The PDK used here is IHP SG13G2 with a modified .lib file: the timing, capacitance and power values were changed, while the .lef, .gds and wire RC files are unchanged. All results below are for the modified .lib, and differ from what the original PDK gives.

--- config.mk ---
export PLATFORM = ihp-sg13g2
export DESIGN_NAME = mod_addsub_pipe_flat
export DESIGN_NICKNAME = d
export VERILOG_FILES = /design/src/rtl/mod_addsub_pipe_pkg.sv /design/src/rtl/mod_addsub_pipe_if.sv /design/src/rtl/mod_addsub_pipe_lane.sv /design/src/rtl/mod_addsub_pipe.sv /design/src/flat_wrapper.sv
export SDC_FILE = /design/constraint.sdc
export NUM_CORES = 1
export LEC_CHECK = 0
export ABC_AREA = 1
export BUFFER_PORTS_ARGS = -buffer_cell sg13g2_buf_2
export CELL_PAD_IN_SITES_DETAIL_PLACEMENT = 1
export CELL_PAD_IN_SITES_GLOBAL_PLACEMENT = 1
export CORE_ASPECT_RATIO = 0.6
export CORE_MARGIN = 35
export CORE_UTILIZATION = 38
export DETAILED_ROUTE_END_ITERATION = 10
export LIB_FILES = /design/modified/sg13g2_stdcell_typ_1p20V_25C.lib
export PLACE_DENSITY = 0.76
export SETUP_SLACK_MARGIN = 0.15
export SLEW_MARGIN = 20
export SYNTH_ARGS = -nofsm -noshare
export SYNTH_HDL_FRONTEND = slang
export SYNTH_HIERARCHICAL = 1
export SYNTH_SLANG_ARGS = --single-unit
--- constraint.sdc ---
create_clock -name clk -period 2.2 [get_ports clk]
set_clock_uncertainty 0.15 [all_clocks]
set_input_delay 0.22 -clock clk [delete_from_list [all_inputs] [get_ports clk]]
set_output_delay 0.22 -clock clk [all_outputs]
set_load 0.01 [all_outputs]
--- src/rtl/mod_addsub_pipe_pkg.sv ---
// rtl/mod_addsub_pipe_pkg.sv - shared types and lane-slice helper for the modular add/sub pipe
package mod_arith_pkg;

  localparam int DEFAULT_K = 8;

  typedef enum logic {OP_ADD = 1'b0, OP_SUB = 1'b1} modop_e;

  // Low bit index of lane `lane` in a packed LANES x width vector.
  function automatic int lane_lo(input int lane, input int width);
    return lane * width;
  endfunction

endpackage

--- src/rtl/mod_addsub_pipe_if.sv ---
// rtl/mod_addsub_pipe_if.sv - valid/ready operand and result bus (MOD_ADDSUB_RANGE_CHECK_EN adds range_err)
interface mod_addsub_pipe_if #(
  parameter int K     = 8,
  parameter int LANES = 4
);
  logic               in_valid;
  logic               in_ready;
  logic               op;
  logic [LANES*K-1:0] a;
  logic [LANES*K-1:0] b;
  logic [K-1:0]       mod;
  logic               out_valid;
  logic               out_ready;
  logic [LANES*K-1:0] result;
`ifdef MOD_ADDSUB_RANGE_CHECK_EN
  logic [LANES-1:0]   range_err;

  modport master (output in_valid, op, a, b, mod, out_ready,
                  input  in_ready, out_valid, result, range_err);
  modport slave  (input  in_valid, op, a, b, mod, out_ready,
                  output in_ready, out_valid, result, range_err);
`else
  modport master (output in_valid, op, a, b, mod, out_ready,
                  input  in_ready, out_valid, result);
  modport slave  (input  in_valid, op, a, b, mod, out_ready,
                  output in_ready, out_valid, result);
`endif
endinterface

--- src/rtl/mod_addsub_pipe_lane.sv ---
// rtl/mod_addsub_pipe_lane.sv - one lane: S1 raw sum/difference, S2 modular correction (MOD_ADDSUB_RANGE_CHECK_EN adds operand range flag)
module mod_addsub_lane
  import mod_arith_pkg::*;
#(
  parameter int K = DEFAULT_K
) (
  input  logic         clk,
  input  logic         rst,
  input  logic         i_en1,
  input  logic         i_en2,
  input  modop_e       i_op,
  input  modop_e       i_op_s1,
  input  logic [K-1:0] i_a,
  input  logic [K-1:0] i_b,
  input  logic [K-1:0] i_mod_s1,
`ifdef MOD_ADDSUB_RANGE_CHECK_EN
  input  logic [K-1:0] i_mod,
  output logic         o_range_err,
`endif
  output logic [K-1:0] o_result
);

  logic [K:0]   w_raw_next;
  logic [K:0]   r_raw;
  logic [K:0]   w_diff;
  logic [K-1:0] w_corr;
  logic [K-1:0] r_result;

  // Raw K+1 bit sum or two's-complement difference of the incoming operands.
  always_comb begin
    w_raw_next = {1'b0, i_a} + {1'b0, i_b};
    if (i_op == OP_SUB) w_raw_next = {1'b0, i_a} - {1'b0, i_b};
  end

  // Fold the raw value back into [0, q): subtract q on add overflow, add q on borrow.
  always_comb begin
    w_diff = r_raw - {1'b0, i_mod_s1};
    w_corr = r_raw[K-1:0];
    if (i_op_s1 == OP_ADD) begin
      if (r_raw >= {1'b0, i_mod_s1}) w_corr = w_diff[K-1:0];
    end else begin
      if (r_raw[K]) w_corr = r_raw[K-1:0] + i_mod_s1;
    end
  end

  // Stage registers: raw value loads on accept, result loads when S2 takes a valid beat.
  always_ff @(posedge clk) begin
    if (rst) begin
      r_raw    <= '0;
      r_result <= '0;
    end else begin
      if (i_en1) r_raw <= w_raw_next;
      if (i_en2) r_result <= w_corr;
    end
  end

  assign o_result = r_result;

`ifdef MOD_ADDSUB_RANGE_CHECK_EN
  logic r_rerr1;
  logic r_rerr2;

  // Operand range flag, captured with the beat and carried alongside its result.
  always_ff @(posedge clk) begin
    if (rst) begin
      r_rerr1 <= 1'b0;
      r_rerr2 <= 1'b0;
    end else begin
      if (i_en1) r_rerr1 <= (i_a >= i_mod) || (i_b >= i_mod);
      if (i_en2) r_rerr2 <= r_rerr1;
    end
  end

  assign o_range_err = r_rerr2;
`endif

endmodule

--- src/rtl/mod_addsub_pipe.sv ---
// rtl/mod_addsub_pipe.sv - two-stage elastic multi-lane modular adder/subtractor (optional MOD_ADDSUB_RANGE_CHECK_EN)
module mod_addsub_pipe
  import mod_arith_pkg::*;
#(
  parameter int K     = DEFAULT_K,
  parameter int LANES = 4
) (
  input logic               clk,
  input logic               rst,
  mod_addsub_pipe_if.slave  bus
);

  logic               r_v1;
  logic               r_v2;
  modop_e             r_op;
  logic [K-1:0]       r_mod;
  logic               w_s2_adv;
  logic               w_s1_adv;
  logic               w_accept;
  logic               w_s2_load;
  logic [LANES*K-1:0] w_result;

  // S2 drains when empty or consumer ready; S1 moves whenever S2 does or it is empty.
  always_comb begin
    w_s2_adv  = !r_v2 || bus.out_ready;
    w_s1_adv  = !r_v1 || w_s2_adv;
    w_accept  = bus.in_valid && w_s1_adv;
    w_s2_load = w_s2_adv && r_v1;
  end

  // Stage valids plus the op/modulus shared by every lane of the beat in S1.
  always_ff @(posedge clk) begin
    if (rst) begin
      r_v1  <= 1'b0;
      r_v2  <= 1'b0;
      r_op  <= OP_ADD;
      r_mod <= '0;
    end else begin
      if (w_s1_adv) r_v1 <= bus.in_valid;
      if (w_s2_adv) r_v2 <= r_v1;
      if (w_accept) begin
        r_op  <= modop_e'(bus.op);
        r_mod <= bus.mod;
      end
    end
  end

  for (genvar g = 0; g < LANES; g++) begin : g_lane
    mod_addsub_lane #(.K(K)) u_lane (
      .clk         (clk),
      .rst         (rst),
      .i_en1       (w_accept),
      .i_en2       (w_s2_load),
      .i_op        (modop_e'(bus.op)),
      .i_op_s1     (r_op),
      .i_a         (bus.a[lane_lo(g, K) +: K]),
      .i_b         (bus.b[lane_lo(g, K) +: K]),
      .i_mod_s1    (r_mod),
`ifdef MOD_ADDSUB_RANGE_CHECK_EN
      .i_mod       (bus.mod),
      .o_range_err (bus.range_err[g]),
`endif
      .o_result    (w_result[lane_lo(g, K) +: K])
    );
  end

  assign bus.in_ready  = w_s1_adv;
  assign bus.out_valid = r_v2;
  assign bus.result    = w_result;

endmodule

--- src/flat_wrapper.sv ---
// flat-port wrapper written by rule: the top's interface ports become plain ports
module mod_addsub_pipe_flat import mod_arith_pkg::*;
#(
  parameter int K     = DEFAULT_K,
  parameter int LANES = 4
)
  (clk, rst, bus_in_valid, bus_op, bus_a, bus_b, bus_mod, bus_out_ready, bus_in_ready, bus_out_valid, bus_result);
  mod_addsub_pipe_if #(.K(K), .LANES(LANES)) bus_i ();
  input logic clk;
  input logic rst;
  input wire logic [$bits(bus_i.in_valid)-1:0] bus_in_valid;
  input wire logic [$bits(bus_i.op)-1:0] bus_op;
  input wire logic [$bits(bus_i.a)-1:0] bus_a;
  input wire logic [$bits(bus_i.b)-1:0] bus_b;
  input wire logic [$bits(bus_i.mod)-1:0] bus_mod;
  input wire logic [$bits(bus_i.out_ready)-1:0] bus_out_ready;
  output wire logic [$bits(bus_i.in_ready)-1:0] bus_in_ready;
  output wire logic [$bits(bus_i.out_valid)-1:0] bus_out_valid;
  output wire logic [$bits(bus_i.result)-1:0] bus_result;
  assign bus_i.in_valid = bus_in_valid;
  assign bus_i.op = bus_op;
  assign bus_i.a = bus_a;
  assign bus_i.b = bus_b;
  assign bus_i.mod = bus_mod;
  assign bus_i.out_ready = bus_out_ready;
  assign bus_in_ready = bus_i.in_ready;
  assign bus_out_valid = bus_i.out_valid;
  assign bus_result = bus_i.result;
  mod_addsub_pipe #(.K(K), .LANES(LANES)) u_core (.clk(clk), .rst(rst), .bus(bus_i));
endmodule
--- ihp-sg13g2_excerpts/config.mk ---
# From ihp-sg13g2/config.mk (excerpt)
# A value set with ?= is a default, which the design's own settings replace.
export DONT_USE_CELLS += \
sg13g2_lgcp_1 \
sg13g2_sighold \
sg13g2_slgcp_1 \
sg13g2_dfrbp_2
export CORE_MARGIN ?= 17.5
export PLACE_DENSITY ?= 0.65
export MIN_ROUTING_LAYER    ?= Metal2
export MAX_ROUTING_LAYER    ?= Metal5
--- ihp-sg13g2_excerpts/tech.lef ---
# From ihp-sg13g2/lef/sg13g2_tech.lef (excerpt)
LAYER Metal1
  TYPE ROUTING ;
  DIRECTION HORIZONTAL ;
  PITCH 0.42 ;
  WIDTH 0.16 ;
END Metal1
LAYER Metal2
  TYPE ROUTING ;
  DIRECTION VERTICAL ;
  PITCH 0.48 ;
  WIDTH 0.20 ;
END Metal2
LAYER Metal3
  TYPE ROUTING ;
  DIRECTION HORIZONTAL ;
  PITCH 0.42 ;
  WIDTH 0.20 ;
END Metal3
LAYER Metal4
  TYPE ROUTING ;
  DIRECTION VERTICAL ;
  PITCH 0.48 ;
  WIDTH 0.20 ;
END Metal4
LAYER Metal5
  TYPE ROUTING ;
  DIRECTION HORIZONTAL ;
  PITCH 0.42 ;
  WIDTH 0.20 ;
END Metal5
# From ihp-sg13g2/lef/sg13g2_stdcell.lef (excerpt)
SITE CoreSite
  CLASS CORE ;
  SIZE 0.48 BY 3.78 ;
END CoreSite
--- ihp-sg13g2_excerpts/setRC.tcl ---
# From ihp-sg13g2/setRC.tcl (excerpt)
# Resistance in kohm and capacitance in pF, per um of wire. Final timing uses extracted values instead.
set_layer_rc -layer Metal2 -resistance 2.53519E-03 -capacitance 1.69121E-04
set_layer_rc -layer Metal3 -resistance 1.54329E-03 -capacitance 1.82832E-04
set_layer_rc -layer Metal4 -resistance 6.31424E-04 -capacitance 1.66454E-04
set_layer_rc -layer Metal5 -resistance 6.84051E-04 -capacitance 8.57431E-05
set_wire_rc -signal -resistance 2.07259E-03 -capacitance 1.73072E-04
set_wire_rc -clock -resistance 2.48603E-03 -capacitance 1.44812E-04
--- ihp-sg13g2_excerpts/modified/cells.lib ---
/* modified .lib: these are not the original PDK's values */
/* An excerpt, not the whole library; the values are the modified ones that the flow read. Cells:
   for some kinds of gate, the type with the most total area after synthesis of run 1. It also
   covers part of the worst setup path after layout of run 1. Delay tables are given for some arcs
   of that path, cut to the rows and columns near its slews and loads. Of an arc's conditions, only
   those that set its delay on the path are kept. Further tables are examples, with their first few
   index points only. Everything else is left out. */
/* /design/modified/sg13g2_stdcell_typ_1p20V_25C.lib (modified) */
library (sg13g2_stdcell_typ_1p20V_25C) {
  delay_model : table_lookup;
  capacitive_load_unit (1,pf);
  leakage_power_unit : "1pW";
  time_unit : "1ns";
  voltage_unit : "1V";
  input_threshold_pct_fall : 50;
  input_threshold_pct_rise : 50;
  nom_voltage : 1.2;
  output_threshold_pct_fall : 50;
  output_threshold_pct_rise : 50;
  slew_lower_threshold_pct_fall : 20;
  slew_lower_threshold_pct_rise : 20;
  slew_upper_threshold_pct_fall : 80;
  slew_upper_threshold_pct_rise : 80;
  power_lut_template (POWER_7x7ds1) {
    variable_1 : input_transition_time;
    variable_2 : total_output_net_capacitance;
  }
  lu_table_template (TIMING_DELAY_7x7ds1) {
    variable_1 : input_net_transition;
    variable_2 : total_output_net_capacitance;
  }
  power_lut_template (passive_POWER_7x1ds1) {
    variable_1 : input_transition_time;
  }
  cell (sg13g2_a21oi_1) {
    area : 9.072;
    cell_leakage_power : 140.807;
    pin (Y) {
      direction : "output";
      function : "!((A1*A2)+B1)";
      max_capacitance : 0.3;
      timing () {
        related_pin : "A2";
        timing_sense : negative_unate;
        timing_type : combinational;
        cell_rise (TIMING_DELAY_7x7ds1) {
          index_1 ("0.0186, 0.0966, 0.174");
          index_2 ("0.001, 0.0234, 0.039");
          values ( \
            "0.0516488, 0.175264, 0.26019", \
            "0.078137, 0.206459, 0.291517", \
            "0.0941278, 0.232627, 0.318505" \
          );
        }
      }
    }
    pin (A1) {
      direction : "input";
      capacitance : 0.00210974;
    }
    pin (A2) {
      direction : "input";
      capacitance : 0.00213464;
    }
    pin (B1) {
      direction : "input";
      capacitance : 0.0020148;
    }
  }
  cell (sg13g2_buf_1) {
    area : 7.2576;
    pin (X) {
      direction : "output";
      function : "A";
      max_capacitance : 0.3;
      timing () {
        related_pin : "A";
        timing_sense : positive_unate;
        timing_type : combinational;
        cell_rise (TIMING_DELAY_7x7ds1) {
          index_1 ("0.0966, 0.174");
          index_2 ("0.001, 0.0234, 0.039, 0.0648");
          values ( \
            "0.0796553, 0.143259, 0.18516, 0.254102", \
            "0.0996365, 0.163948, 0.205769, 0.274828" \
          );
        }
      }
    }
    pin (A) {
      direction : "input";
      capacitance : 0.00156174;
    }
  }
  cell (sg13g2_buf_2) {
    area : 9.072;
    pin (X) {
      direction : "output";
      function : "A";
      max_capacitance : 0.6;
      timing () {
        related_pin : "A";
        timing_sense : positive_unate;
        timing_type : combinational;
        cell_rise (TIMING_DELAY_7x7ds1) {
          index_1 ("0.0186, 0.0966");
          index_2 ("0.001, 0.0468");
          values ( \
            "0.0538256, 0.121154", \
            "0.0897681, 0.158134" \
          );
        }
      }
    }
    pin (A) {
      direction : "input";
      capacitance : 0.00180729;
    }
  }
  cell (sg13g2_buf_8) {
    area : 23.5872;
    cell_leakage_power : 637.275;
    pin (X) {
      direction : "output";
      function : "A";
      max_capacitance : 2.4;
    }
    pin (A) {
      direction : "input";
      capacitance : 0.00591039;
    }
  }
  cell (sg13g2_dfrbpq_1) {
    area : 48.9888;
    cell_leakage_power : 546.252;
    pin (Q) {
      direction : "output";
      function : "IQ";
      max_capacitance : 0.3;
      timing () {
        related_pin : "CLK";
        timing_sense : non_unate;
        timing_type : rising_edge;
        cell_rise (TIMING_DELAY_7x7ds1) {
          index_1 ("0.0186, 0.0966, 0.174");
          index_2 ("0.001, 0.0234");
          values ( \
            "0.121923, 0.172814", \
            "0.151229, 0.202568", \
            "0.171251, 0.222495" \
          );
        }
      }
    }
    pin (CLK) {
      direction : "input";
      capacitance : 0.00246502;
      internal_power () {
        rise_power (passive_POWER_7x1ds1) {
          index_1 ("0.0186, 0.0966");
          values ( \
            "0.00684902, 0.00660951" \
          );
        }
      }
    }
    pin (D) {
      direction : "input";
      capacitance : 0.00126346;
    }
    pin (RESET_B) {
      direction : "input";
      capacitance : 0.00452713;
    }
    ff (IQ,IQN) {
      clear : "RESET_B'";
      clocked_on : "CLK";
      next_state : "D";
    }
  }
  cell (sg13g2_inv_1) {
    area : 5.4432;
    cell_leakage_power : 60.4831;
    pin (Y) {
      direction : "output";
      function : "!(A)";
      max_capacitance : 0.3;
      timing () {
        related_pin : "A";
        timing_sense : negative_unate;
        timing_type : combinational;
        cell_rise (TIMING_DELAY_7x7ds1) {
          index_1 ("0.0186, 0.0966");
          index_2 ("0.001, 0.0234, 0.039, 0.0648");
          values ( \
            "0.0150122, 0.0619747, 0.09354, 0.145646", \
            "0.0290784, 0.0929867, 0.12581, 0.178084" \
          );
        }
        cell_fall (TIMING_DELAY_7x7ds1) {
          index_1 ("0.0186, 0.0966, 0.174");
          index_2 ("0.001, 0.0234");
          values ( \
            "0.0145152, 0.0526682", \
            "0.0289695, 0.0860305", \
            "0.036797, 0.110883" \
          );
        }
      }
      internal_power () {
        related_pin : "A";
        rise_power (POWER_7x7ds1) {
          index_1 ("0.0186, 0.0966");
          index_2 ("0.001, 0.0234, 0.039");
          values ( \
            "0.000865471, 0.00111294, 0.00110954", \
            "0.000865214, 0.000975184, 0.00101888" \
          );
        }
      }
    }
    pin (A) {
      direction : "input";
      capacitance : 0.00235131;
    }
  }
  cell (sg13g2_nand2_1) {
    area : 7.2576;
    cell_leakage_power : 62.5591;
    pin (Y) {
      direction : "output";
      function : "!(A*B)";
      max_capacitance : 0.3;
      internal_power () {
        related_pin : "B";
        rise_power (POWER_7x7ds1) {
          index_1 ("0.0186, 0.0966, 0.174");
          index_2 ("0.001, 0.0234, 0.039");
          values ( \
            "0.00117007, 0.00125857, 0.00124377", \
            "0.00107857, 0.00117692, 0.00118003", \
            "0.00114835, 0.00113993, 0.00116218" \
          );
        }
      }
    }
    pin (A) {
      direction : "input";
      capacitance : 0.00279935;
    }
    pin (B) {
      direction : "input";
      capacitance : 0.00288878;
    }
  }
  cell (sg13g2_nand2_2) {
    area : 10.8864;
    pin (Y) {
      direction : "output";
      function : "!(A*B)";
      max_capacitance : 0.6;
      timing () {
        related_pin : "B";
        timing_sense : negative_unate;
        timing_type : combinational;
        cell_fall (TIMING_DELAY_7x7ds1) {
          index_1 ("0.0186, 0.0966");
          index_2 ("0.001, 0.0468");
          values ( \
            "0.0177761, 0.070588", \
            "0.0303984, 0.0901811" \
          );
        }
      }
    }
    pin (A) {
      direction : "input";
      capacitance : 0.00542387;
    }
    pin (B) {
      direction : "input";
      capacitance : 0.00554174;
    }
  }
  cell (sg13g2_nor2_2) {
    area : 10.8864;
    cell_leakage_power : 155.909;
    pin (Y) {
      direction : "output";
      function : "!(A+B)";
      max_capacitance : 0.3;
      timing () {
        related_pin : "A";
        timing_sense : negative_unate;
        timing_type : combinational;
        cell_rise (TIMING_DELAY_7x7ds1) {
          index_1 ("0.0186, 0.0966, 0.174");
          index_2 ("0.001, 0.0234");
          values ( \
            "0.0315157, 0.0849624", \
            "0.0501825, 0.109518", \
            "0.0596723, 0.128584" \
          );
        }
      }
    }
    pin (A) {
      direction : "input";
      capacitance : 0.00388822;
    }
    pin (B) {
      direction : "input";
      capacitance : 0.00375489;
    }
  }
  cell (sg13g2_o21ai_1) {
    area : 9.072;
    cell_leakage_power : 125.374;
    pin (Y) {
      direction : "output";
      function : "!((A1+A2)*B1)";
      max_capacitance : 0.3;
      timing () {
        related_pin : "B1";
        timing_sense : negative_unate;
        timing_type : combinational;
        when : "(!A1 * A2)";
        cell_fall (TIMING_DELAY_7x7ds1) {
          index_1 ("0.0186, 0.0966, 0.174");
          index_2 ("0.001, 0.0234");
          values ( \
            "0.0256473, 0.105354", \
            "0.0431077, 0.13852", \
            "0.0523795, 0.166873" \
          );
        }
      }
    }
    pin (A1) {
      direction : "input";
      capacitance : 0.00293325;
    }
    pin (A2) {
      direction : "input";
      capacitance : 0.00290632;
    }
    pin (B1) {
      direction : "input";
      capacitance : 0.00279238;
    }
  }
  cell (sg13g2_tiehi) {
    area : 7.2576;
    cell_leakage_power : 51.0982;
    pin (L_HI) {
      direction : "output";
      function : "1";
    }
  }
  cell (sg13g2_xnor2_1) {
    area : 14.5152;
    cell_leakage_power : 253.197;
    pin (Y) {
      direction : "output";
      function : "!(A^B)";
      max_capacitance : 0.3;
      timing () {
        related_pin : "A";
        timing_sense : non_unate;
        timing_type : combinational;
        cell_rise (TIMING_DELAY_7x7ds1) {
          index_1 ("0.0186, 0.0966, 0.174");
          index_2 ("0.001, 0.0234");
          values ( \
            "0.0342695, 0.117441", \
            "0.0516208, 0.137707", \
            "0.0623997, 0.155211" \
          );
        }
      }
    }
    pin (A) {
      direction : "input";
      capacitance : 0.00387904;
    }
    pin (B) {
      direction : "input";
      capacitance : 0.00351093;
    }
  }
}
# results with the modified .lib
== Word-level counts from Yosys, hierarchy flattened ==
Index checks and enable logic that the tools add are counted.

* $lt $le $gt $ge: 4
* Reduce and logical (&&, ||, !) cells: 6
* Add/subtract/negate cells: 16
* Mux-type cells: 16

{| class="wikitable"
|+ Operator list
! cell !! number
|-
| $mux W8 || 12
|-
| $add A8 B8 Y9 || 4
|-
| $ge A9 B8 Y1 || 4
|-
| $mux W9 || 4
|-
| $sub A8 B8 Y9 || 4
|-
| $add A8 B8 Y8 || 4
|-
| $sub A8 B8 Y8 || 4
|-
| $logic_and A1 B1 Y1 || 2
|-
| $logic_not A1 Y1 || 2
|-
| $logic_or A1 B1 Y1 || 2
|}

* Word-level logic and storage cells: 54
* Bits in registers: 79
* Output and inout port bits: 34
* Input port bits: 77

== Longest topological paths before layout ==
Gate-level depths: netlist of run 1.

* Depth after elaboration: 4
* Gate-level depth with buffers: 23
* Mapped depth without buffers: 23

== Modules after synthesis ==
The synthesis of run 1 kept the hierarchy.

{| class="wikitable"
|+ Modules (own cells, without submodules)
! module !! area each (sq um) !! times used !! cells an instance !! seq. area each (sq um)
|-
| mod_addsub_lane || 3403.8 || 4 || 304 || 832.8
|-
| mod_addsub_pipe || 1170.3 || 1 || 93 || 538.9
|}

== Worst setup path before layout of run 1 ==
OpenSTA, ideal clock, no wires.

* Path kind: register to register
* From: reg u_core.r_mod[1]
* To: reg u_core.g_lane[0].u_lane.r_result[7]
* Required time: 1.963 ns
* Arrival: 0.821 ns
* Buffers on the path: 1
* Slack: 1.142 ns
* Setup time: 0.087 ns
* Clock period less this slack: 1.058 ns
* Cell stages (with the launch flop): 23
* Path through: dfrbpq_1 > xnor2_1 > nand2_1 > o21ai_1 > nand2_1 > nand2_1 > nand2_1 > nand2_2 > nand2_2 > nand2_1 > nand2_1 > nand2_2 > nand2_2 > nand2_2 > nand2_2 > nand3_1 > buf_8 > nand2_2 > nand2_1 > nand2_1 > nand2b_1 > nand2_2 > inv_2

* Longest elaborated chain between the ends: 3
* Elaborated cells between the ends (all ways): 6
* Those cells by class: 2 x add/sub; 1 x order compare; 3 x mux

{| class="wikitable"
|+ Ends and longest elaborated chain
! item !! RTL line !! text
|-
| start: declaration || mod_addsub_pipe.sv:16 || <nowiki>logic [K-1:0] r_mod;</nowiki>
|-
| start signal: assignment || mod_addsub_pipe.sv:43 || <nowiki>r_mod <= bus.mod;</nowiki>
|-
| $sub A8 B8 Y8, or another cell as far along || mod_addsub_pipe_lane.sv:37 || <nowiki>w_diff = r_raw - {1'b0, i_mod_s1};</nowiki>
|-
| $mux W8, on equally long branches || mod_addsub_pipe_lane.sv:40, mod_addsub_pipe_lane.sv:42 ||
|-
| $mux W8 (*) || mod_addsub_pipe_lane.sv:39 || <nowiki>if (i_op_s1 == OP_ADD) begin</nowiki>
|-
| end signal: assignment || mod_addsub_pipe_lane.sv:53 || <nowiki>if (i_en2) r_result <= w_corr;</nowiki>
|-
| end: declaration || mod_addsub_pipe_lane.sv:27 || <nowiki>logic [K-1:0] r_result;</nowiki>
|}

Every way passes the cells marked *; elsewhere a longest branch is shown, timed or not.
A chain may end at the register's enable or synchronous reset.

== Worst setup path after layout of run 1 ==
* From: in bus_in_valid
* To: reg u_core.g_lane[3].u_lane.r_raw[0]

* Longest elaborated chain between the ends: 1

{| class="wikitable"
|+ Ends and longest elaborated chain
! item !! RTL line !! text
|-
| start: declaration || flat_wrapper.sv:11 || <nowiki>input wire logic [$bits(bus_i.in_valid)-1:0] bus_in_valid;</nowiki>
|-
| $logic_and A1 B1 Y1 || mod_addsub_pipe.sv:27 || <nowiki>w_accept = bus.in_valid && w_s1_adv;</nowiki>
|-
| net u_core.w_accept || mod_addsub_pipe.sv:19 || <nowiki>logic w_accept;</nowiki>
|-
| end signal: assignment || mod_addsub_pipe_lane.sv:52 || <nowiki>if (i_en1) r_raw <= w_raw_next;</nowiki>
|-
| end: declaration || mod_addsub_pipe_lane.sv:24 || <nowiki>logic [K:0] r_raw;</nowiki>
|}

The timed path passes the listed nets, and every way through them passes these cells.

== The excerpt's cells in the synthesized netlist of run 1 ==
{| class="wikitable"
|+ Cells by type
! library cell !! number !! total area (sq um)
|-
| dfrbpq_1 || 79 || 3870.1
|-
| nand2_1 || 356 || 2583.7
|-
| inv_1 || 217 || 1181.2
|-
| xnor2_1 || 80 || 1161.2
|-
| a21oi_1 || 84 || 762.0
|-
| o21ai_1 || 57 || 517.1
|-
| nand2_2 || 41 || 446.3
|-
| buf_8 || 14 || 330.2
|-
| nor2_2 || 12 || 130.6
|-
| buf_1 || 12 || 87.1
|-
| buf_2 || 5 || 45.4
|-
| tiehi || 5 || 36.3
|-
| other types (12) || 347 || 3634.2
|-
| all cells || 1309 || 14785.5
|}

== Cell delays on the worst setup path of the routed design of run 1 ==
Extracted parasitics: loads include the wires, and delays are computed at the effective capacitance, not at the whole load.

* Path kind: input to register
* Arrival at the input port: 0.2200 ns

{| class="wikitable"
|+ Arc by arc
! library cell !! arc !! transitions !! input wire delay (ns) !! input transition (ns) !! load capacitance (pF) !! arc delay (ns)
|-
| dlygate4sd3_1 || A->X || rise->rise || 0.0000 || 0.0001 || 0.0028 || 0.3282
|-
| buf_2 || A->X || rise->rise || 0.0000 || 0.0327 || 0.0176 || 0.0847
|-
| nand2_2 || B->Y || rise->fall || 0.0002 || 0.0443 || 0.0245 || 0.0500
|-
| inv_1 || A->Y || fall->rise || 0.0005 || 0.0458 || 0.0457 || 0.1171
|-
| buf_1 || A->X || rise->rise || 0.0006 || 0.1382 || 0.0315 || 0.1757
|-
| inv_1 || A->Y || rise->fall || 0.0005 || 0.1290 || 0.0181 || 0.0810
|-
| buf_1 || A->X || fall->fall || 0.0002 || 0.0634 || 0.0210 || 0.1164
|-
| buf_1 || A->X || fall->fall || 0.0004 || 0.0706 || 0.0368 || 0.1538
|-
| a21oi_1 || A2->Y || fall->rise || 0.0009 || 0.1146 || 0.0041 || 0.0997
|-
| o21ai_1 || B1->Y || rise->fall || 0.0000 || 0.0698 || 0.0036 || 0.0475
|-
| inv_1 || A->Y || fall->rise || 0.0000 || 0.0462 || 0.0019 || 0.0221
|}

* Arrival: 1.4997 ns
* Required time: 2.2086 ns
* Slack: 0.7089 ns

# results with the modified .lib
==> summary.txt, run 1 <==
Placement
  • Routability congestion estimate: between 0.5 and 0.6
  • Post-DP HPWL: about 31 mm
  • Setup WS pre-CTS: just over 0.7 ns
  • PortBufs: 110

Floorplan
  • Row count: 39
  • Area of the die: between 70000 and 80000 sq um
  • Die width: 325 microns
  • Well Taps: 0
  • Core area: 37500 sq um
  • Die height: roughly 220 microns
  • Top-level port count: roughly 110
  • Initial Util: 0.394

Finish
  • Share of layout cells above drive strength 1: 0.135
  • P&R area growth vs syn: 16.3%
  • Ant. Diodes: 0
  • # nets final: 1628

Clock tree
  • Clock Latency Late Sink: between 0.2 and 0.3 ns
  • Setup bufs post-CTS: 0
  • Cts bufs inserted: 17
  • Post-cts sizing count: 0
  • CTS sink cnt: just under 80
  • CTS Buffer Depth: 2
  • CTS root buf: buf_8
  • CTS tree: done
  • H-tree levels: 4
  • Reg clk slew, reported paths: ~0.020 ns

Detailed routing
  • DR vias: between 8000 and 9000
  • Metal3 WL: approximately 18 mm
  • ANT nets after route: 0
  • Routed length on Metal4: around 660 microns
  • DRT Pass-1 Iters: 4
  • DRT Metal2 WL: approximately 19 mm
  • DR vias/cell: about 5.4
  • WL final: about 38 mm
  • DRT iter0 DRCs: roughly 340
  • Remaining DRCs: 0
  • Wirelength per Cell: ~24 microns

GRT
  • Vias in the first global route: 8881
  • GRT overflow: 0
  • First-pass GRT wire length: just under 60 mm
  • GRT Util Overall: 0.0682
  • Largest net degree at the start of global routing: 17
  • Initial antenna violation count: 0

Power and ir drop
  • Final Power: between 4 and 5 mW
  • Max IR drop VDD: roughly 0.015 V
  • Leak Pwr: between 1000 and 1500 nW
  • PwrDens: between 200 and 250 nW/um^2

Outcome
  • Status: complete, but fails checks
  • Violated checks: fanout limit

Synth
  • Syn. warnings: 8
  • Top post-synthesis cells by area: dfrbpq_1, nand2_1, inv_1
  • Share of the synthesized area in the top cell type: 0.262
  • Synth Flop Type: dfrbpq_1
  • Synth cell types: 24
  • Syn Std Cell Area: between 10000 and 15000 sq um
  • Yosys reg bits: 79
  • Mapped Cells: approximately 1300
  • Largest area contributor in the netlist: dfrbpq_1
  • Syn Area/Cell: between 10 and 15 sq um
  • Most instantiated cells after synthesis: nand2_1, inv_1, nand3_1
  • Count leader, synth: nand2_1
  • Seq/Total Area, Yosys: 0.262

STA
  • Max-fanout violation count: 1
  • Crit share post-route: 0.678
  • Final Hold Violating Endpoints: 0
  • Worst setup margin: 0.709 ns
  • Final min period: about 1.5 ns
  • Hold slack final: about 0.019 ns
  • Final setup violation count: 0
  • Max Slew Vio Count: 0
  • RSZ-0062 raised after global routing: no
  • Worst Tran Pin Value: around 0.26 ns
  • Fin Setup TNS: 0 ns
  • Max Fclk: approximately 670 MHz
  • Worst slew margin: 0.896

Worst setup path
  • Worst stage delay on the critical path: 0.33 ns
  • Crit-path max FO: 8
  • Crit path max-delay family: buffers and inverters
  • CP arrival: about 1.5 ns
  • WS Path Type: input pin to flip-flop
  • CP Launch Type: input pin
  • Critical path's slowest cell: dlygate4sd3_1
  • Crit path capture type: flip-flop
  • Crit path cell chain: dlygate4sd3_1 > buf_2 > nand2_2 > inv_1 > buf_1 > inv_1 > buf_1 > buf_1 > a21oi_1 > o21ai_1 > inv_1
  • WP buf/inv: 8
  • Worst Path Required: roughly 2.2 ns

Min path
  • HP Class: input pin to flip-flop

Job
  • MaxCap Viol Count: 0
worst register-to-register path: cells and delay by family, from the launching register on:
kind / cells / stage delay, ns
buf+inv: 3 / 0.37
compound gates: 1 / 0.07
flops: 1 / 0.23
xor+xnor: 1 / 0.10
simple gates: 16 / 0.47
cell families after synthesis:
logic type             count (synthesis)  synth area share
AND/OR/NAND/NOR                      650             0.368
buffers and inverters                278             0.130
AO/OA/AOI/OAI                        165             0.108
XOR/XNOR                             132             0.130
flip-flops                            79             0.262
other                                  5           0.00245
metal layers:
metal | share of wire | global-route usage
Metal3 | 0.47 | 0.119
Metal5 | 0.00018 | 0
Metal2 | 0.51 | 0.158
Metal4 | 0.017 | 0
final timing paths:
path                                  startpoint                                  end  slack, ns  cells past startpoint
max                                 bus_in_valid     u_core/g_lane[3].u_lane/r_raw[0]       0.71                     11
min                                   bus_mod[6]                      u_core/r_mod[6]       0.02                      5
max reg2reg                      u_core/r_mod[1]  u_core/g_lane[0].u_lane/o_result[1]       0.74                     21
min reg2reg  u_core/g_lane[2].u_lane/o_result[6]  u_core/g_lane[2].u_lane/o_result[6]       0.11                      4
through the flow:
step            util  area, sq um  instances
2_1_floorplan      -        15300       1383
3_3_place_gp   0.433        16200       1521
3_5_place_dp   0.433        16200       1521
4_1_cts        0.458        17200       1549
5_1_grt        0.458        17200       1550
6_report       0.458        17200       1550
report_power, final:
group          total [mW]  internal, mW  switching, mW
Sequential           1.39          1.31         0.0818
Clock                1.30         0.833          0.464
Combinational        1.32         0.427          0.892
Total                4.01          2.57           1.44
cell type report:
cell class              count  area (sq um)
clock buffers              18           764
fillers                  2959         20300
inverters                 242          1390
multi-input cells         947          8950
flip-flops and latches     79          3870
tie cells                  79           573
repair buffers            185          1640
cell usage in the layout (no fill, tap or decap), drive strengths merged:
cell type and n:
nand2 397, inv 242, buf 192, nand3 118, a21oi 88, xnor2 80, dfrbpq 79, tiehi 79
nand2b 69, o21ai 57, xor2 52, nand4 36, a21o 20, nor2 18, nand3b 12, dlygate4sd3 11
sequential cells by signal, indices dropped and copies added (netlist names):
register                       count
u_core/r_mod                       8
u_core/bus.out_valid               1
u_core/r_op                        1
u_core/g_lane.u_lane/r_raw        36
u_core/r_v1                        1
u_core/g_lane.u_lane/o_result     32
what timing repair did:
action | in CTS | in global routing
setup endpoints to repair | 0 | 0
endpoints found under the hold margin | 11 | 1
hold buffers | 10 | 1
Power figures use the tool's default switching activity.
==> inputs of run 2 (changes only) <==
PLACE_DENSITY = 0.79   (was 0.76)
clock period = 1.28 ns   (was 2.2 ns; I/O delays follow)
# results with the modified .lib
==> run 2 against run 1 <==
  * The flow finishes with violations (hold timing, fanout limit)
  * Wire length increased by 6.3%
  * Hold slack got worse by 0.024 ns
  * Critical endpoint is now u_core/g_lane[3].u_lane/o_result[6]
  * Count of clock-buffer cells in the layout unchanged
  * Largest cell class unchanged
  * Largest power group is now combinational logic
  * Highest routed layer unchanged
  * Sequential power increased by 72%
==> summary.txt, run 2 (synthesis gave the netlist of run 1 again) <==
Outcome
  • Status: complete, but fails checks
  • Violated checks: hold timing, fanout limit

Clock tree
  • CTS root buf: buf_8
  • Cts bufs inserted: 17
  • H-tree levels: 4
  • Reg clk slew, reported paths: about 0.030 ns
  • Clock Latency Late Sink: between 0.2 and 0.25 ns
  • CTS Buffer Depth: 2
  • CTS sink cnt: around 80
  • CTS tree: done

STA
  • Worst Tran Pin Value: approximately 0.19 ns
  • Final Hold Violating Endpoints: 1
  • Final setup violation count: 0
  • Worst slew margin: 0.924
  • Max-fanout violation count: 1
  • Fin Setup TNS: 0 ns
  • Crit share post-route: 0.893
  • Max Slew Vio Count: 0
  • Hold slack final: -0.00478 ns
  • RSZ-0062 raised after global routing: yes
  • Max Fclk: ~880 MHz
  • Final min period: approximately 1.1 ns

Placement
  • PortBufs: 110
  • Area post-placement: around 17000 sq um
  • Routability congestion estimate: between 0.5 and 0.6
  • Placed cells: between 1500 and 2000
  • Post-DP HPWL: about 32 mm

Floorplan
  • Top-level port count: between 100 and 150
  • Die height: roughly 220 microns
  • Well Taps: 0
  • Row count: 39
  • Initial Util: 0.394
  • Die width: between 300 and 400 microns
  • Core area: about 38000 sq um
  • Area of the die: between 70000 and 80000 sq um

GRT
  • Largest net degree at the start of global routing: 17
  • GRT overflow: 0
  • GRT Util Overall: 0.0713
  • First-pass GRT wire length: 61.5 mm
  • Vias in the first global route: between 9000 and 10000
  • Initial antenna violation count: 0

Finish
  • # nets final: approximately 1800
  • Flip-flop and latch area: about 3900 sq um
  • Multi-input gate area: between 9000 and 10000 sq um
  • Max FFs per register: 36
  • Fillers: about 3000
  • Ant. Diodes: 0
  • Most frequent cells in the layout: nand2_1, inv_1, buf_2, nand3_1, buf_1
  • Commonest non-fill, non-tap cell in the layout: nand2_1
  • Share of layout cells above drive strength 1: 0.177
  • P&R area growth vs syn: 27.9%
  • Layout Cells excl Fill: between 1500 and 2000
  • Post-Route Utilization: 0.504
  • Largest Register: u_core/g_lane.u_lane/r_raw
  • Fin area: between 15000 and 20000 sq um

Worst setup path
  • CP arrival: 1.15 ns
  • CP Launch Type: flip-flop
  • R2R depth: 22
  • Crit path capture type: flip-flop
  • Most frequent CP cell: nand2_2
  • Worst stage delay on the critical path: about 0.15 ns
  • Worst Path Required: 1.29 ns
  • WS Path Type: flip-flop to flip-flop
  • Critical path's slowest cell: dfrbpq_2
  • Crit-path max FO: 7
  • Crit path cell chain: buf_8 > xnor2_1 > nand2_1 > o21ai_1 > nand2_1 > nand2_2 > nand2_2 > nand2_2 > nand2_2 > nand2_2 > nand2_2 > nand2_2 > nand2_2 > nand2_2 > nand2_2 > nand3_1 > buf_8 > nand2_2 > nand3_1 > nand2b_1 > nand2_1 > inv_1

Detailed routing
  • Wirelength per Cell: between 20 and 25 microns
  • WL final: 40.3 mm
  • ANT nets after route: 0
  • DRT iter0 DRCs: around 370
  • Remaining DRCs: 0
  • DRT Pass-1 Iters: 4
  • DR vias: around 8800
  • DR vias/cell: 5.25

Power and ir drop
  • Leak Pwr: 972 nW
  • PwrDens: 384 nW/um^2
  • Max IR drop VDD: roughly 0.011 V

Job
  • MaxCap Viol Count: 0

Min path
  • Worst hold stages: 6
  • HP Class: input pin to flip-flop
==> run 2: cell types whose count changed in the layout (fill, tap and decap cells not counted), sizes merged <==
cell         before  now
buf             192  271
dlygate4sd2       0    2
dlygate4sd3      11   52
==> run 2: area by class of cell <==
type                            count  share of cell area
Tie cell                           79              0.0303
Sequential cell                    79               0.205
Inverter                          242              0.0739
Timing Repair Buffer              307               0.169
Multi-Input combinational cell    947               0.481
Clock buffer                       18              0.0404
==> run 2: worst max-delay path, delay by kind of cell (launching register included) <==
family	cells	cell delay, ns
DFF	1	0.15
xor gates and xnor gates	1	0.08
and+or+nand+nor	17	0.45
AOI/OAI and AO/OA	1	0.05
buffers and inverters	3	0.20
==> run 2: stage by stage <==
stage	total power, mW	hold WS [ns]	setup WS [ns]
6_report	7.27	-0.00478	0.137
5_1_grt	7.80	-0.0245	0.0187
4_1_cts	7.20	0.00113	0.141
3_5_place_dp	4.68	0.106	-0.00251
3_3_place_gp	4.57	0.102	0.0315
2_1_floorplan	3.98	0.0523	0.222
==> run 2: worst paths after layout <==
kind                                                          start                                  end  slack, ns
worst max-delay path                                u_core/r_mod[1]  u_core/g_lane[3].u_lane/o_result[6]       0.14
worst min-delay path                                   bus_in_valid     u_core/g_lane[2].u_lane/r_raw[7]     -0.005
worst max register to register                      u_core/r_mod[1]  u_core/g_lane[3].u_lane/o_result[6]       0.14
worst min register to register  u_core/g_lane[1].u_lane/o_result[4]  u_core/g_lane[1].u_lane/o_result[4]       0.11
==> run 2: report_power, final <==
group / internal, mW / switching (mW)
logic: 0.993 / 1.68
clock network: 1.43 / 0.773
registers: 2.26 / 0.135
total: 4.68 / 2.59
==> run 2: metal layers <==
| metal | up-vias | GRT usage | wire [microns] | share of wire |
|---|---|---|---|---|
| Metal1 | 4762 | - | - | - |
| Metal2 | 3902 | 0.176 | 22100 | 0.55 |
| Metal3 | 108 | 0.116 | 17500 | 0.44 |
| Metal4 | 2 | 0.000178 | 666 | 0.017 |
| Metal5 | - | 0 | 11 | 0.00027 |
==> run 2: timing repair <==
item | CTS | global route
hold buffers | 55 | 2
resized for setup | 50 | 43
endpoints found under the hold margin | 41 | 2
setup buffers | 25 | 21
endpoints found under the setup margin | 33 | 49
pin swaps | 5 | 14
==> inputs of run 3 (changes only) <==
HOLD_SLACK_MARGIN = 0.05   (was default)
TNS_END_PERCENT = 10   (was default)
# results with the modified .lib
==> run 3 against run 2 <==
  * The run ends with fanout limit unresolved
  * Sequential share of layout area fell by 0.31 points
  * Largest power group unchanged
  * Die area unchanged
  * Wire length up 0.63%
  * Worst setup slack worse by 0.044 ns
  * Combinational power is essentially flat
  * First-iteration DRC count down 7.9%
  * Clock power hardly changed
  * Maximum frequency fell by 3.7%
  * Global-route usage increased by 0.13 points
  * Design area increased by 1.5%
  * Critical path depth fell by 12
  * Critical endpoint is now u_core/g_lane[1].u_lane/r_raw[1]
  * Register-to-register slack is essentially flat
==> summary.txt, run 3 (synthesis gave the netlist of run 1 again) <==
Min path
  • Hold Crit Start: bus_b[22]
  • HP Class: input pin to flip-flop
  • Hold Path Sink: u_core/g_lane[2].u_lane/r_raw[6]
  • Worst hold stages: 6

Worst setup path
  • R2R depth: 22
  • CP Launch Type: input pin
  • CP arrival: between 1 and 1.5 ns
  • Reg-to-Reg End: u_core/g_lane[3].u_lane/o_result[7]
  • Worst Path Required: between 1 and 1.5 ns
  • Critical R2R Launch: u_core/r_mod[1]
  • WS Path Type: input pin to flip-flop
  • Flop-to-flop setup slack: 0.14 ns
  • Crit path capture type: flip-flop
  • Crit-path max FO: 3

Placement
  • Post-DP HPWL: ~32 mm
  • PortBufs: 110
  • Area post-placement: roughly 17000 sq um
  • Routability congestion estimate: about 0.53

Detailed routing
  • DR vias: approximately 8900
  • DR vias/cell: roughly 5.3
  • WL final: 40.5 mm
  • DRT iter0 DRCs: between 300 and 400
  • ANT nets after route: 0
  • Wirelength per Cell: roughly 24 microns
  • DRT Pass-1 Iters: 4
  • Remaining DRCs: 0

Floorplan
  • Top-level port count: 111
  • Die height: approximately 220 microns
  • Core area: ~38000 sq um
  • Well Taps: 0
  • Die width: 325 microns
  • Row count: 39
  • Initial Util: 0.394
  • Area of the die: approximately 72000 sq um

STA
  • Max Slew Vio Count: 0
  • Final setup violation count: 0
  • Max-fanout violation count: 1
  • RSZ-0062 raised after global routing: yes
  • Worst slew margin: 0.926
  • Final min period: roughly 1.2 ns
  • Max Fclk: ~840 MHz
  • Worst Tran Pin Value: 0.186 ns
  • Crit share post-route: 0.927
  • Final Hold Violating Endpoints: 0
  • Hold slack final: 0.0364 ns

Finish
  • Most frequent cells in the layout: nand2_1, inv_1, buf_2, nand3_1
  • P&R area growth vs syn: 29.9%
  • Max FFs per register: 36
  • Largest Register: u_core/g_lane.u_lane/r_raw
  • Ant. Diodes: 0
  • Fin area: 19200 sq um
  • # nets final: 1763
  • Commonest non-fill, non-tap cell in the layout: nand2_1
  • Share of layout cells above drive strength 1: 0.162

Clock tree
  • H-tree levels: 4
  • Reg clk slew, reported paths: ~0.030 ns
  • Clock Latency Late Sink: approximately 0.24 ns
  • CTS Buffer Depth: 2
  • CTS sink cnt: 79
  • CTS root buf: buf_8
  • Cts bufs inserted: 17
  • CTS tree: done

GRT
  • Initial antenna violation count: 0
  • GRT overflow: 0
  • Largest net degree at the start of global routing: 17
  • Vias in the first global route: between 9000 and 10000
  • GRT Util Overall: 0.0726
  • First-pass GRT wire length: 62.6 mm

Power and ir drop
  • Max IR drop VDD: between 0.01 and 0.015 V
  • Leak Pwr: 962 nW
  • PwrDens: around 380 nW/um^2

Outcome
  • Status: complete, but fails checks
  • Violated checks: fanout limit

Job
  • MaxCap Viol Count: 0
## run 3: layer usage
metal / vias to the layer above / global-route usage / routed length, microns
Metal5: - / 0 / 0
Metal4: 0 / 0.000475 / 658
Metal3: 116 / 0.117 / 17600
Metal2: 3959 / 0.180 / 22300
Metal1: 4795 / - / -
## run 3: layout make-up
cell class                 count  area, sq um
sequential                    79         3880
inverter                     242         1400
clock buffer                  18          764
fill                        2902        18300
tie                           79          573
multi-input combinational    947         9030
timing repair buffer         320         3570
## run 3: through the flow
step | setup TNS (ns) | instances | util | power, mW | setup slack (ns)
6_report | 0 | 1685 | 0.512 | 7.24 | 0.0935
5_1_grt | 0 | 1685 | 0.512 | 7.77 | 0.0416
4_1_cts | 0 | 1673 | 0.507 | 7.22 | 0.133
3_5_place_dp | -0.00753 | 1554 | 0.441 | 4.68 | -0.00251
3_3_place_gp | 0 | 1554 | 0.441 | 4.57 | 0.0315
2_1_floorplan | 0 | 1383 | - | 3.98 | 0.222
## run 3: how the worst max path moves through the flow
stage / from / endpoint / slack, ns / depth (start not counted)
global route: u_core/r_mod[1] / u_core/g_lane[0].u_lane/o_result[1] / 0.04 / 22
global placement: u_core/r_mod[0] / u_core/g_lane[0].u_lane/o_result[5] / 0.03 / 17
floorplan: u_core/r_mod[1] / u_core/g_lane[0].u_lane/o_result[7] / 0.22 / 22
CTS: u_core/r_mod[1] / u_core/g_lane[2].u_lane/o_result[7] / 0.13 / 23
finish: bus_b[9] / u_core/g_lane[1].u_lane/r_raw[1] / 0.09 / 10
detailed placement: u_core/r_mod[0] / u_core/g_lane[0].u_lane/o_result[5] / -0.003 / 17
## run 3: report_power, final
| part | switching, mW | total, mW | internal, mW |
|---|---|---|---|
| sequential | 0.136 | 2.39 | 2.26 |
| clock | 0.773 | 2.20 | 1.43 |
| combinational | 1.64 | 2.65 | 1.01 |
## run 3: critical path: stages
cell and delay (ns):
buf_2 0.07, dlygate4sd3_1 0.38, nand2_1 0.03, nand2_1 0.03, nand2_1 0.02, nand2_1 0.03, xnor2_1 0.05, dlygate4sd3_1 0.36
o21ai_1 0.07, inv_1 0.02
## run 3: what timing repair did
action | in CTS | in global routing
gates cloned | 0 | 0
resized for setup | 42 | 21
endpoints found under the setup margin | 33 | 58
pin swaps | 3 | 10
hold buffers | 86 | 1
endpoints found under the hold margin | 47 | 1
setup buffers | 15 | 11
